<file path="src/rtl/pwm_gen_pkg.sv">
// -----------------------------------------------------------------------------
// pwm_gen_pkg
//
// Purpose : Shared defaults and elaboration-time helpers for the PWM
//           generator and its tick prescaler.
//
// Contents:
//   PWM_DEFAULT_WIDTH    - default bit width of the level / period counter
//   PWM_DEFAULT_PRESCALE - default clocks per counter tick (1 = no division)
//   pwm_max()            - largest counter value for a given width (2^w - 1)
//   tick_cnt_width()     - bits needed for a prescale counter, never below 1
// -----------------------------------------------------------------------------
package pwm_gen_pkg;

    localparam int unsigned PWM_DEFAULT_WIDTH    = 8;
    localparam int unsigned PWM_DEFAULT_PRESCALE = 1;

    // All-ones value for a counter of w bits; one period lasts this many ticks.
    function automatic int unsigned pwm_max(input int unsigned w);
        return (32'd1 << w) - 32'd1;
    endfunction

    // Width of a counter that must hold 0 .. n-1.
    function automatic int unsigned tick_cnt_width(input int unsigned n);
        return (n <= 2) ? 1 : $clog2(n);
    endfunction

endpackage : pwm_gen_pkg

</file>
<file path="src/rtl/pwm_gen_tick_gen.sv">
// -----------------------------------------------------------------------------
// tick_gen
//
// Purpose : Clock-enable strobe generator. Divides clk by `prescale` and
//           asserts `tick` for one cycle out of every `prescale`. Also meant
//           for the debounce sample strobe.
//
// Parameters:
//   prescale - clocks per tick, >= 1. A value of 1 ties tick high and
//              removes the counter entirely.
//
// Ports:
//   clk   in  system clock, rising edge
//   reset in  asynchronous, active-high; restarts the divider at 0
//   tick  out combinational strobe, high while the divider sits on its last
//             count (pre == prescale-1)
// -----------------------------------------------------------------------------
module tick_gen
    import pwm_gen_pkg::*;
#(
    parameter int unsigned prescale = PWM_DEFAULT_PRESCALE
) (
    input  logic clk,
    input  logic reset,
    output logic tick
);

    if (prescale <= 1) begin : g_bypass

        // No division: every clock is a tick. clk and reset are still ports
        // so all instances share one interface.
        logic unused_inputs;
        assign unused_inputs = clk ^ reset;
        assign tick          = 1'b1;

    end else begin : g_divider

        localparam int unsigned PW = tick_cnt_width(prescale);
        localparam logic [PW-1:0] PRE_LAST = PW'(prescale - 1);

        logic [PW-1:0] pre_q;
        logic [PW-1:0] pre_d;

        // NOTE: every always_comb output gets a default on its first line, so
        // no path through the block can leave it unassigned and infer a latch.
        always_comb begin
            pre_d = pre_q + 1'b1;
            if (pre_q == PRE_LAST) begin
                pre_d = '0;
            end
        end

        // NOTE: state registers use non-blocking assignments so every flop
        // samples values from before the edge, independent of block order.
        always_ff @(posedge clk or posedge reset) begin
            if (reset) begin
                pre_q <= '0;
            end else begin
                pre_q <= pre_d;
            end
        end

        assign tick = (pre_q == PRE_LAST);

    end

endmodule : tick_gen

</file>
<file path="src/rtl/pwm_gen.sv">
// -----------------------------------------------------------------------------
// pwm_gen
//
// Purpose : Single-channel, double-buffered PWM generator for one LED colour.
//           A free-running period counter is compared against a duty shadow
//           register that is reloaded from `level` only at the period
//           boundary, so a pulse is never torn by a mid-period level change.
//
// Parameters:
//   width    - bits of `level` and of the period counter (MAX = 2^width - 1)
//   prescale - clocks per counter tick, >= 1 (1 = no division)
//   invert   - 1 complements `out`; `period_start` is never inverted
//
// Ports:
//   clk          in  system clock, rising edge
//   reset        in  asynchronous, active-high; clears all state at once
//   level        in  requested duty, sampled only on the wrap tick
//   out          out registered PWM output, (cnt < duty) ^ invert
//   period_start out registered one-clk pulse on the first output cycle of
//                    every period
//
// Timing (prescale = P):
//   period = P * MAX clk, high time = P * duty clk starting with the
//   period_start cycle, first period_start at clk P * MAX + 1 after reset.
// -----------------------------------------------------------------------------
module pwm_gen
    import pwm_gen_pkg::*;
#(
    parameter int unsigned width    = PWM_DEFAULT_WIDTH,
    parameter int unsigned prescale = PWM_DEFAULT_PRESCALE,
    parameter bit          invert   = 1'b0
) (
    input  logic             clk,
    input  logic             reset,
    input  logic [width-1:0] level,
    output logic             out,
    output logic             period_start
);

    // MAX itself is never held by the counter, which makes duty = MAX give a
    // compare that is true on every tick (100 % duty).
    localparam logic [width-1:0] MAX      = width'(pwm_max(width));
    localparam logic [width-1:0] CNT_LAST = MAX - 1'b1;

    logic             tick;
    logic             wrap;

    logic [width-1:0] cnt_q;
    logic [width-1:0] cnt_d;
    logic [width-1:0] duty_q;
    logic [width-1:0] duty_d;
    logic             wrap_q;
    logic             out_q;
    logic             out_d;
    logic             period_start_q;
    logic             period_start_d;

    // -------------------------------------------------------------------------
    // Tick prescaler
    // -------------------------------------------------------------------------
    tick_gen #(
        .prescale (prescale)
    ) u_tick_gen (
        .clk   (clk),
        .reset (reset),
        .tick  (tick)
    );

    // -------------------------------------------------------------------------
    // Next-state logic
    // -------------------------------------------------------------------------
    // The wrap tick ends a period: the counter returns to 0 and the shadow
    // duty is reloaded on the same edge, so the new period starts with a
    // consistent (cnt, duty) pair.
    assign wrap = tick && (cnt_q == CNT_LAST);

    always_comb begin
        cnt_d  = cnt_q;
        duty_d = duty_q;
        if (tick) begin
            cnt_d = cnt_q + 1'b1;
        end
        if (wrap) begin
            cnt_d  = '0;
            duty_d = level;
        end
    end

    // out is one clk behind (cnt, duty). period_start is delayed through
    // wrap_q by the same amount so it lines up with the first out value of
    // the new period rather than with the counter reload.
    always_comb begin
        out_d          = (cnt_q < duty_q) ^ invert;
        period_start_d = wrap_q;
    end

    // -------------------------------------------------------------------------
    // State registers
    // -------------------------------------------------------------------------
    always_ff @(posedge clk or posedge reset) begin
        if (reset) begin
            cnt_q          <= '0;
            duty_q         <= '0;
            wrap_q         <= 1'b0;
            out_q          <= invert;
            period_start_q <= 1'b0;
        end else begin
            cnt_q          <= cnt_d;
            duty_q         <= duty_d;
            wrap_q         <= wrap;
            out_q          <= out_d;
            period_start_q <= period_start_d;
        end
    end

    assign out          = out_q;
    assign period_start = period_start_q;

endmodule : pwm_gen

</file>
<file path="config.mk">
export PLATFORM = asap7
export DESIGN_NAME = pwm_gen
export DESIGN_NICKNAME = d
export VERILOG_FILES = /design/src/rtl/pwm_gen_pkg.sv /design/src/rtl/pwm_gen_tick_gen.sv /design/src/rtl/pwm_gen.sv
export SDC_FILE = /design/constraint.sdc
export NUM_CORES = 1
export LEC_CHECK = 0
export BUFFER_PORTS_ARGS = -buffer_cell BUFx4_ASAP7_75t_R
export CAP_MARGIN = 10
export CORE_UTILIZATION = 50
export CORNER = WC
export CTS_CLUSTER_DIAMETER = 5
export DETAILED_ROUTE_END_ITERATION = 16
export HOLD_SLACK_MARGIN = 8.0
export PLACE_DENSITY = 0.73
export SYNTH_ARGS = -nofsm -noshare
export SYNTH_HDL_FRONTEND = slang
export SYNTH_SLANG_ARGS = --single-unit
</file>
<file path="constraint.sdc">
# times in ps, capacitances in fF
create_clock -name clk -period 915 [get_ports clk]
set_input_delay 183 -clock clk [delete_from_list [all_inputs] [get_ports clk]]
set_output_delay 183 -clock clk [all_outputs]
set_load 1 [all_outputs]
</file>
==> results.cfg, run 1 <==
[clocking]
cts_resized = 0
cts_hold_buf = 0
cts_num_sinks = 19
htree_levels = 1
clk_latency_ps = 67
cts-root-buf = BUFx2
postCtsSetupBuffers = 0
tritoncts = built
cts_buffers = 3
path_clk_slew_ps = 47
cts_max_path_buffers = 2

[die]
io_pins = 12
die_h_um = 7.204
row_count = 18
start_util_pct = 54.33
fp.dieArea_um2 = 51.90
die_w_um = 7.204
coreArea_um2 = 24.93

[logic_synthesis]
ys_top_cells_by_count = DFFASRHQNx1 (19), INVx1 (13), OA21x2 (9), NAND2x1 (8)
synth.cell_area_um2 = 13.55
synth_top_area_cell = DFFASRHQNx1
syn_area_per_cell_um2 = 0.1539
async_reset_ff_share_pct = 100.0
synth_top_area_share_pct = 53.18
netlist_instances = 88
yosys_register_bits = 19
ys_seq_area_share_pct = 53.18
synthTopCellsByArea = DFFASRHQNx1 (53%), OA21x2 (6.8%), NAND2x1 (5.2%)
yosysUniqueCellTypes = 23
ys_dominant_reg_cell = DFFASRHQNx1
yosys_warnings = 1
synth.most_common_cell = DFFASRHQNx1

[job]
cap_violations = 0

[critical_path]
r2r_start = cnt_q[0]$_DFF_PP0_
r2r_end = duty_q[5]$_DFFE_PP0P_
rr_worst_depth = 5
r2r_setup_slack_ps = 440
path_class = register to register
startpoint_type = register
cp.arrival_ps = 516
cp.required_ps = 956
crit_path_end_kind = register
crit_path_max_fanout = 21

[finish]
layout-drive-gt1-share_pct = 36.97
fin_area_um2 = 16.58
n_antenna_cell = 0
nets = 130
syn2layout_area_growth_pct = 22.39

[worst_hold_path]
hold_path.class = register to register
worstHoldStart = period_start_d$_DFF_PP0_
hold_depth = 1
min_to = period_start$_DFF_PP0_

[grt]
grt-ovfl-total = 0
grt_max_degree = 22
grt_pass1_vias = 805
grt_pass1_wl_um = 328
grt_usage_pct = 4.998

[placement]
dp_hpwl_um = 141.4
place_area_um2 = 16.29
dp_slack_ps = 445.3
io_buffers = 11
gp_congestion = 0.4686

[timing]
finalSetupViolCount = 0
maxSlewViolCount = 0
period_minus_slack_ps = 474.8
tightest_slew_ps = 243.6
max_freq_mhz = 2106
hold_violations = 0
rsz0062_at_grt = no
skew_ps = 6.320
timing.slew.headroom_pct = 23.86
setup_slack_ps = 440.2
finalCritPeriodShare_pct = 51.89
fin_setup_tns_ps = 0

[detailed_routing]
first_iter_violations = 19
viasPerCell = 5.271
ant_nets = 0
via_count = 817
dr_wl_m4_um = 9
wl_m3_um = 86
wl_m2_um = 80
firstDrtPassIters = 2
drt-total-wl_um = 184
routedWlPerCell_um = 1.187
drc = 0

[run_status]
status = finished, final reports clean

[power]
p_leak_nw = 190.2
irDropWorstVdd_mv = 0.6865
p_per_area_nw_per_um2 = 1336
[critical path, stage by stage (launching register included)]
cell         delay [ps]
DFFASRHQNx1         127
INVx1                23
OR5x1                72
OR4x1               144
NAND2x1              43
OA21x2               39
[where the power goes]
part           internal (mW)  total [mW]  switching (mW)
sequential            0.0114      0.0114               0
combinational       0.000692     0.00174        0.000904
clock                0.00347     0.00902         0.00555
total                 0.0155      0.0222         0.00645
[state kept, by name (all words and copies together) (netlist names)]
| register | flops |
|---|---|
| cnt_q | 8 |
| period_start_d | 1 |
| out | 1 |
| duty_q | 8 |
| period_start | 1 |
[layout by cell type (no fill, tap or decap), types with 3 or more instances in the layout]
cell type and instances:
AND3x1 5, OR3x1 3, BUFx4 11, BUFx2 4, XNOR2x2 3, TIEHIx1 19, OA21x2 9, NAND2x1 8
AND2x2 4, INVx1 13, OR2x2 5, DFFASRHQNx1 19
[worst max path at each step]
stage                             from  slack [ps]               endpoint  cells after the start
global route        cnt_q[0]$_DFF_PP0_         421  duty_q[7]$_DFFE_PP0P_                      5
global placement    cnt_q[0]$_DFF_PP0_         455  duty_q[7]$_DFFE_PP0P_                      5
floorplan           cnt_q[1]$_DFF_PP0_         519     cnt_q[7]$_DFF_PP0_                      5
detailed placement  cnt_q[0]$_DFF_PP0_         445  duty_q[1]$_DFFE_PP0P_                      5
finish              cnt_q[0]$_DFF_PP0_         440  duty_q[5]$_DFFE_PP0P_                      5
CTS                 cnt_q[0]$_DFF_PP0_         440  duty_q[7]$_DFFE_PP0P_                      5
[cell type report]
cell class	count	area, um2
clock buffer	4	0.2916
tie	19	0.8311
timing repair buffer	11	1.123
multi-input combinational	52	5.438
fill	130	8.354
inverter	14	0.6415
sequential	19	7.203
tap	36	1.050
[layer usage]
| metal | part of all wire (%) | vias to the layer above | GRT usage, % |
|---|---|---|---|
| M3 | 47 | 30 | 9.307 |
| M6 | 0 | 0 | 0 |
| M1 | - | 327 | - |
| M4 | 4.9 | 10 | 1.557 |
| M5 | 4.3 | 2 | 2.680 |
| M7 | 0 | - | 0 |
| M2 | 43 | 448 | 11.22 |
[through the flow]
step | utilization, % | cells | power, mW | hold WS (ps)
global route | 66.49 | 155 | 0.02328 | 69.93
detailed placement | 65.32 | 151 | 0.01352 | 69.65
CTS | 66.49 | 155 | 0.02237 | 68.65
global placement | 65.32 | 151 | 0.01350 | 71.30
floorplan | - | 106 | 0.01263 | 67.23
finish | 66.49 | 155 | 0.02216 | 67.49
[cells by family after synthesis]
family                   count (synthesis)  synth area share [%]
AO/OA/AOI/OAI                           17                 13.78
XOR/XNOR                                 5                 5.920
adder cells (fa/ha/maj)                  2                 1.938
buffers and inverters                   16                 6.351
flip-flops                              19                 53.18
other                                    1                0.3229
AND/OR/NAND/NOR                         28                 18.51
(Power assumes the default switching activity.)
==> run 2: changes to the inputs <==
==> constraint.sdc (replaced) <==
# times in ps, capacitances in fF
create_clock -name clk -period 480 [get_ports clk]
set_input_delay 96 -clock clk [delete_from_list [all_inputs] [get_ports clk]]
set_output_delay 96 -clock clk [all_outputs]
set_load 1 [all_outputs]
==> run 2 against run 1 <==
Effect of this change:
- via count rose by 8.0%
- fmax rose by 11%
- cell count rose by 3.2%
- first-iteration DRC count fell by 21%
- power rose by 90%
- hold slack got worse by 0.19 ps
- wire length rose by 14%
- critical path type unchanged
- critical endpoint is now cnt_q[7]$_DFF_PP0_
- largest cell class unchanged
==> results.cfg, run 2 (synthesized netlist as in run 1, its figures left out) <==
[run_status]
status = finished, final reports clean

[worst_hold_path]
hold_depth = 2
hold_path.class = input port to register

[finish]
multiInputGateArea_um2 = 5.438
layout-drive-gt1-share_pct = 39.52
reg.largest.list = cnt_q (8), duty_q (8)
syn2layout_area_growth_pct = 25.08
seqCellArea_um2 = 7.203
post-route-util_pct = 67.95
fillers = 129
n_antenna_cell = 0
mostFrequentLayoutCells = DFFASRHQNx1 (19), TIEHIx1 (19), INVx1 (13), BUFx4 (11)
nets = 135

[placement]
gp_congestion = 0.4782
dp_hpwl_um = 167.2
io_buffers = 11

[detailed_routing]
firstDrtPassIters = 2
drc = 0
routedWlPerCell_um = 1.306
drt-total-wl_um = 209
ant_nets = 0
first_iter_violations = 15
via_count = 882
viasPerCell = 5.513

[power]
p_per_area_nw_per_um2 = 2491
irDropWorstVdd_mv = 1.301
total_power_mw = 0.04220
p_leak_nw = 199.3

[clocking]
cts_max_path_buffers = 2
path_clk_slew_ps = 48
cts_buffers = 3
cts_num_sinks = 19
tritoncts = built
cts_resized = 0
postCtsSetupBuffers = 0
htree_levels = 1
cts_hold_buf = 0
clk_latency_ps = 66
cts-root-buf = BUFx2

[timing]
finalSetupViolCount = 0
period_minus_slack_ps = 426.4
skew_ps = 5.485
tightest_slew_ps = 246.0
hold_slack_ps = 67.30
timing.slew.headroom_pct = 23.12
finalCritPeriodShare_pct = 88.84
rsz0062_at_grt = no
maxSlewViolCount = 0
fin_setup_tns_ps = 0
max_freq_mhz = 2345
hold_violations = 0

[die]
row_count = 18
start_util_pct = 54.33
die_w_um = 7.204
coreArea_um2 = 24.93
io_pins = 12
die_h_um = 7.204
fp.dieArea_um2 = 51.90

[grt]
grt_pass1_wl_um = 352
grt-ovfl-total = 0
grt_pass1_vias = 867
grt_max_degree = 20
grt_usage_pct = 5.545

[critical_path]
cp-startpoint = cnt_q[1]$_DFF_PP0_
r2r_setup_slack_ps = 54
cp.required_ps = 525
rr_worst_depth = 6
crit_path_max_fanout = 6
cp.arrival_ps = 472
startpoint_type = register
r2r_start = cnt_q[1]$_DFF_PP0_
path_class = register to register
r2r_end = cnt_q[7]$_DFF_PP0_
critPathCapture = cnt_q[7]$_DFF_PP0_
crit_path_end_kind = register

[job]
cap_violations = 0
[run 2: per-layer routing]
metal	share of wire, %	GRT usage, %	wire, um
M7	0	0	0
M6	0	0	0
M5	4.3	2.680	9
M4	5.7	1.311	12
M3	52	11.93	109
M2	37	11.18	78
[run 2: power breakdown]
group	total [mW]	leakage, nW	internal (mW)	switching [mW]
Clock	0.0172	3.77	0.00661	0.0106
Sequential	0.0217	38.1	0.0216	0
Combinational	0.00327	157	0.00132	0.00179
[run 2: cell type report]
| type | count | share of cell area (%) |
|---|---|---|
| clock buffer | 4 | 1.721 |
| inverter | 14 | 3.787 |
| multi-input combinational | 52 | 32.10 |
| sequential | 19 | 42.51 |
| tap | 36 | 6.196 |
| tie | 19 | 4.905 |
| timing repair buffer | 16 | 8.778 |
[run 2: metrics by stage]
stage	instances	worst slack (ps)	instance area (um2)
floorplan	106	83.61	14.33
global placement	156	63.64	16.65
detailed placement	156	56.58	16.65
CTS	160	53.21	16.94
global route	160	43.75	16.94
finish	160	53.59	16.94
[run 2: worst min path at each step]
stage                             startpoint                     end
floorplan           period_start_d$_DFF_PP0_  period_start$_DFF_PP0_
global placement    period_start_d$_DFF_PP0_  period_start$_DFF_PP0_
detailed placement  period_start_d$_DFF_PP0_  period_start$_DFF_PP0_
CTS                                 level[4]   duty_q[4]$_DFFE_PP0P_
global route                        level[4]   duty_q[4]$_DFFE_PP0P_
finish                              level[4]   duty_q[4]$_DFFE_PP0P_
[run 2: worst max-delay path, stage by stage (launching register included)]
cell and delay (ps):
DFFASRHQNx1 103, BUFx2 50, OR4x1 77, OR2x2 49, OR3x1 52, XNOR2x2 46
AND2x2 28
==> run 3: changes to the inputs <==
--- a/config.mk
+++ b/config.mk
@@ -5,6 +5,7 @@
 export SDC_FILE = /design/constraint.sdc
 export NUM_CORES = 1
 export LEC_CHECK = 0
+export ABC_AREA = 1
 export BUFFER_PORTS_ARGS = -buffer_cell BUFx4_ASAP7_75t_R
 export CAP_MARGIN = 10
 export CORE_UTILIZATION = 50
@@ -12,7 +13,7 @@
 export CTS_CLUSTER_DIAMETER = 5
 export DETAILED_ROUTE_END_ITERATION = 16
 export HOLD_SLACK_MARGIN = 8.0
-export PLACE_DENSITY = 0.73
+export PLACE_DENSITY = 0.72
 export SYNTH_ARGS = -nofsm -noshare
 export SYNTH_HDL_FRONTEND = slang
 export SYNTH_SLANG_ARGS = --single-unit
==> run 3 against run 2 <==
Effect of this change:
- area after synthesis rose by 27%
- register-to-register slack improved by 11 ps
- final area rose by 19%
- setup slack improved by 11 ps
- via count rose by 6.8%
- synthesized cell count rose by 31%
- count of clock-buffer cells in the layout did not move
- critical path depth rose by 1
- largest power group unchanged
- clock skew rose by 1.6 ps
==> results.cfg, run 3 <==
[timing]
hold_slack_ps = 59.35
hold_violations = 0
maxSlewViolCount = 0
fin_setup_tns_ps = 0
rsz0062_at_grt = no
period_minus_slack_ps = 415.1
finalSetupViolCount = 0
timing.slew.headroom_pct = 23.87
tightest_slew_ps = 243.6
setup_slack_ps = 64.86
max_freq_mhz = 2409
skew_ps = 7.104
finalCritPeriodShare_pct = 86.49

[detailed_routing]
routedWlPerCell_um = 1.197
viasPerCell = 5.011
drt-total-wl_um = 225
ant_nets = 0
via_count = 942
wl_m2_um = 82
first_iter_violations = 30
dr_wl_m4_um = 17
wl_m3_um = 116
drc = 0
firstDrtPassIters = 2

[job]
cap_violations = 0

[clocking]
htree_levels = 1
postCtsSetupBuffers = 0
tritoncts = built
cts_resized = 0
cts_max_path_buffers = 2
cts-root-buf = BUFx2
cts_num_sinks = 19
cts_buffers = 3
clk_latency_ps = 68
cts_hold_buf = 0
path_clk_slew_ps = 53

[finish]
layout-drive-gt1-share_pct = 29.45
reg.largest.list = cnt_q (8), duty_q (8)
syn2layout_area_growth_pct = 17.50
mostFrequentLayoutCells = DFFASRHQNx1 (19), TIEHIx1 (19), NAND2x1 (16), INVx1 (14), OAI21x1 (13)
n_antenna_cell = 0
nets = 157

[power]
p_int_mw = 0.04041
total_power_mw = 0.05414
power_frac_comb_pct = 6.8
irDropWorstVdd_mv = 2.011
pwr-share-seq_pct = 50.4
clock_power_share_pct = 42.9
p_per_area_nw_per_um2 = 2685
swShare_pct = 24.94
p_leak_nw = 222.8
switchingPower_mw = 0.01350

[critical_path]
cp.arrival_ps = 453
path_class = register to register
path_cells = INVx2, NOR2x1, NAND2x2, NOR2x2, BUFx3, NAND2x2, OAI21x1
startpoint_type = register
crit_path_end_kind = register
cp.required_ps = 518
cp_slowest_stage_delay_ps = 129
cp_num_buf_inv = 2
crit_top_cell = NAND2x2
crit_path_max_fanout = 11
r2r_setup_slack_ps = 65
slowest_stage = DFFASRHQNx1
cpLargestDelayFamily = simple AND/OR/NAND/NOR gates

[die]
die_w_um = 7.858
fp.dieArea_um2 = 61.75
row_count = 21
coreArea_um2 = 33.07
start_util_pct = 51.90
io_pins = 12
die_h_um = 7.858

[grt]
grt_pass1_vias = 970
grt-ovfl-total = 0
grt_pass1_wl_um = 401
grt_max_degree = 20
grt_usage_pct = 5.130

[logic_synthesis]
ys_top_cells_by_count = DFFASRHQNx1 (19), NAND2x1 (16), INVx1 (14), OAI21x1 (13), NOR2x1 (11)
synth.cell_area_um2 = 17.16
ys_seq_area_share_pct = 41.97
async_reset_ff_share_pct = 100.0
syn_area_per_cell_um2 = 0.1492
yosysUniqueCellTypes = 19
netlist_instances = 115
yosys_warnings = 1
ys_dominant_reg_cell = DFFASRHQNx1
synth.most_common_cell = DFFASRHQNx1
synth_top_area_cell = DFFASRHQNx1
yosys_register_bits = 19
synth_top_area_share_pct = 41.97
synthTopCellsByArea = DFFASRHQNx1 (42%), OAI21x1 (8.8%), NAND2x1 (8.2%)

[placement]
dp_slack_ps = 70.42
dp_hpwl_um = 184.4
io_buffers = 11
gp_congestion = 0.4634

[worst_hold_path]
hold_path.class = input port to register

[run_status]
status = finished, final reports clean
run 3: final cells by class:
class / count / area [um2]
Timing Repair Buffer: 14 / 1.356
Tie cell: 19 / 0.8311
Clock buffer: 4 / 0.4228
Fill cell: 172 / 12.90
Sequential cell: 19 / 7.203
Multi-Input combinational cell: 74 / 8.398
Inverter: 16 / 0.7290
Tap cell: 42 / 1.225
run 3: kinds of logic after synthesis:
logic type | after synthesis | synth area share, %
flops | 19 | 41.97
buf+inv | 21 | 8.836
simple gates | 48 | 29.74
compound gates | 19 | 12.66
xor+xnor | 7 | 6.542
other cells | 1 | 0.2549
run 3: tightest hold or removal path, delay by kind of cell:
kind / cells / cell delay, ps
simple gates: 1 / 17
compound gates: 1 / 11
buf+inv: 1 / 35
run 3: routing by layer:
layer | track usage, % | part of all wire [%] | up-vias
M6 | 0 | 0 | 0
M5 | 1.873 | 3.6 | 0
M3 | 10.96 | 52 | 38
M7 | 0 | 0 | -
M4 | 1.528 | 7.6 | 9
M1 | - | - | 390
M2 | 10.71 | 36 | 505
run 3: path summary, 6_finish.rpt:
kind	from	endpoint	depth (start not counted)
max reg2reg	cnt_q[0]$_DFF_PP0_	duty_q[7]$_DFFE_PP0P_	7
min in group asynchronous	reset	out$_DFF_PP0_	2
max	cnt_q[0]$_DFF_PP0_	duty_q[7]$_DFFE_PP0P_	7
min	level[0]	duty_q[0]$_DFFE_PP0P_	3
max in group asynchronous	reset	duty_q[3]$_DFFE_PP0P_	2
min reg2reg	period_start_d$_DFF_PP0_	period_start$_DFF_PP0_	1
run 3: power groups by stage:
stage	logic [mW]	registers [mW]	clock network (mW)
detailed placement	0.00366	0.0282	0
finish	0.00367	0.0273	0.0232
global route	0.00392	0.0273	0.0246
floorplan	0.00155	0.0282	0
global placement	0.00364	0.0282	0
CTS	0.00367	0.0273	0.0234
run 3: through the flow:
| stage | cells | util, % | area [um2] |
|---|---|---|---|
| after floorplan | 133 | - | 17.95 |
| after global placement | 184 | 59.70 | 19.74 |
| after detailed placement | 184 | 59.70 | 19.74 |
| after CTS | 188 | 60.98 | 20.16 |
| after global routing | 188 | 60.98 | 20.16 |
| final | 188 | 60.98 | 20.16 |
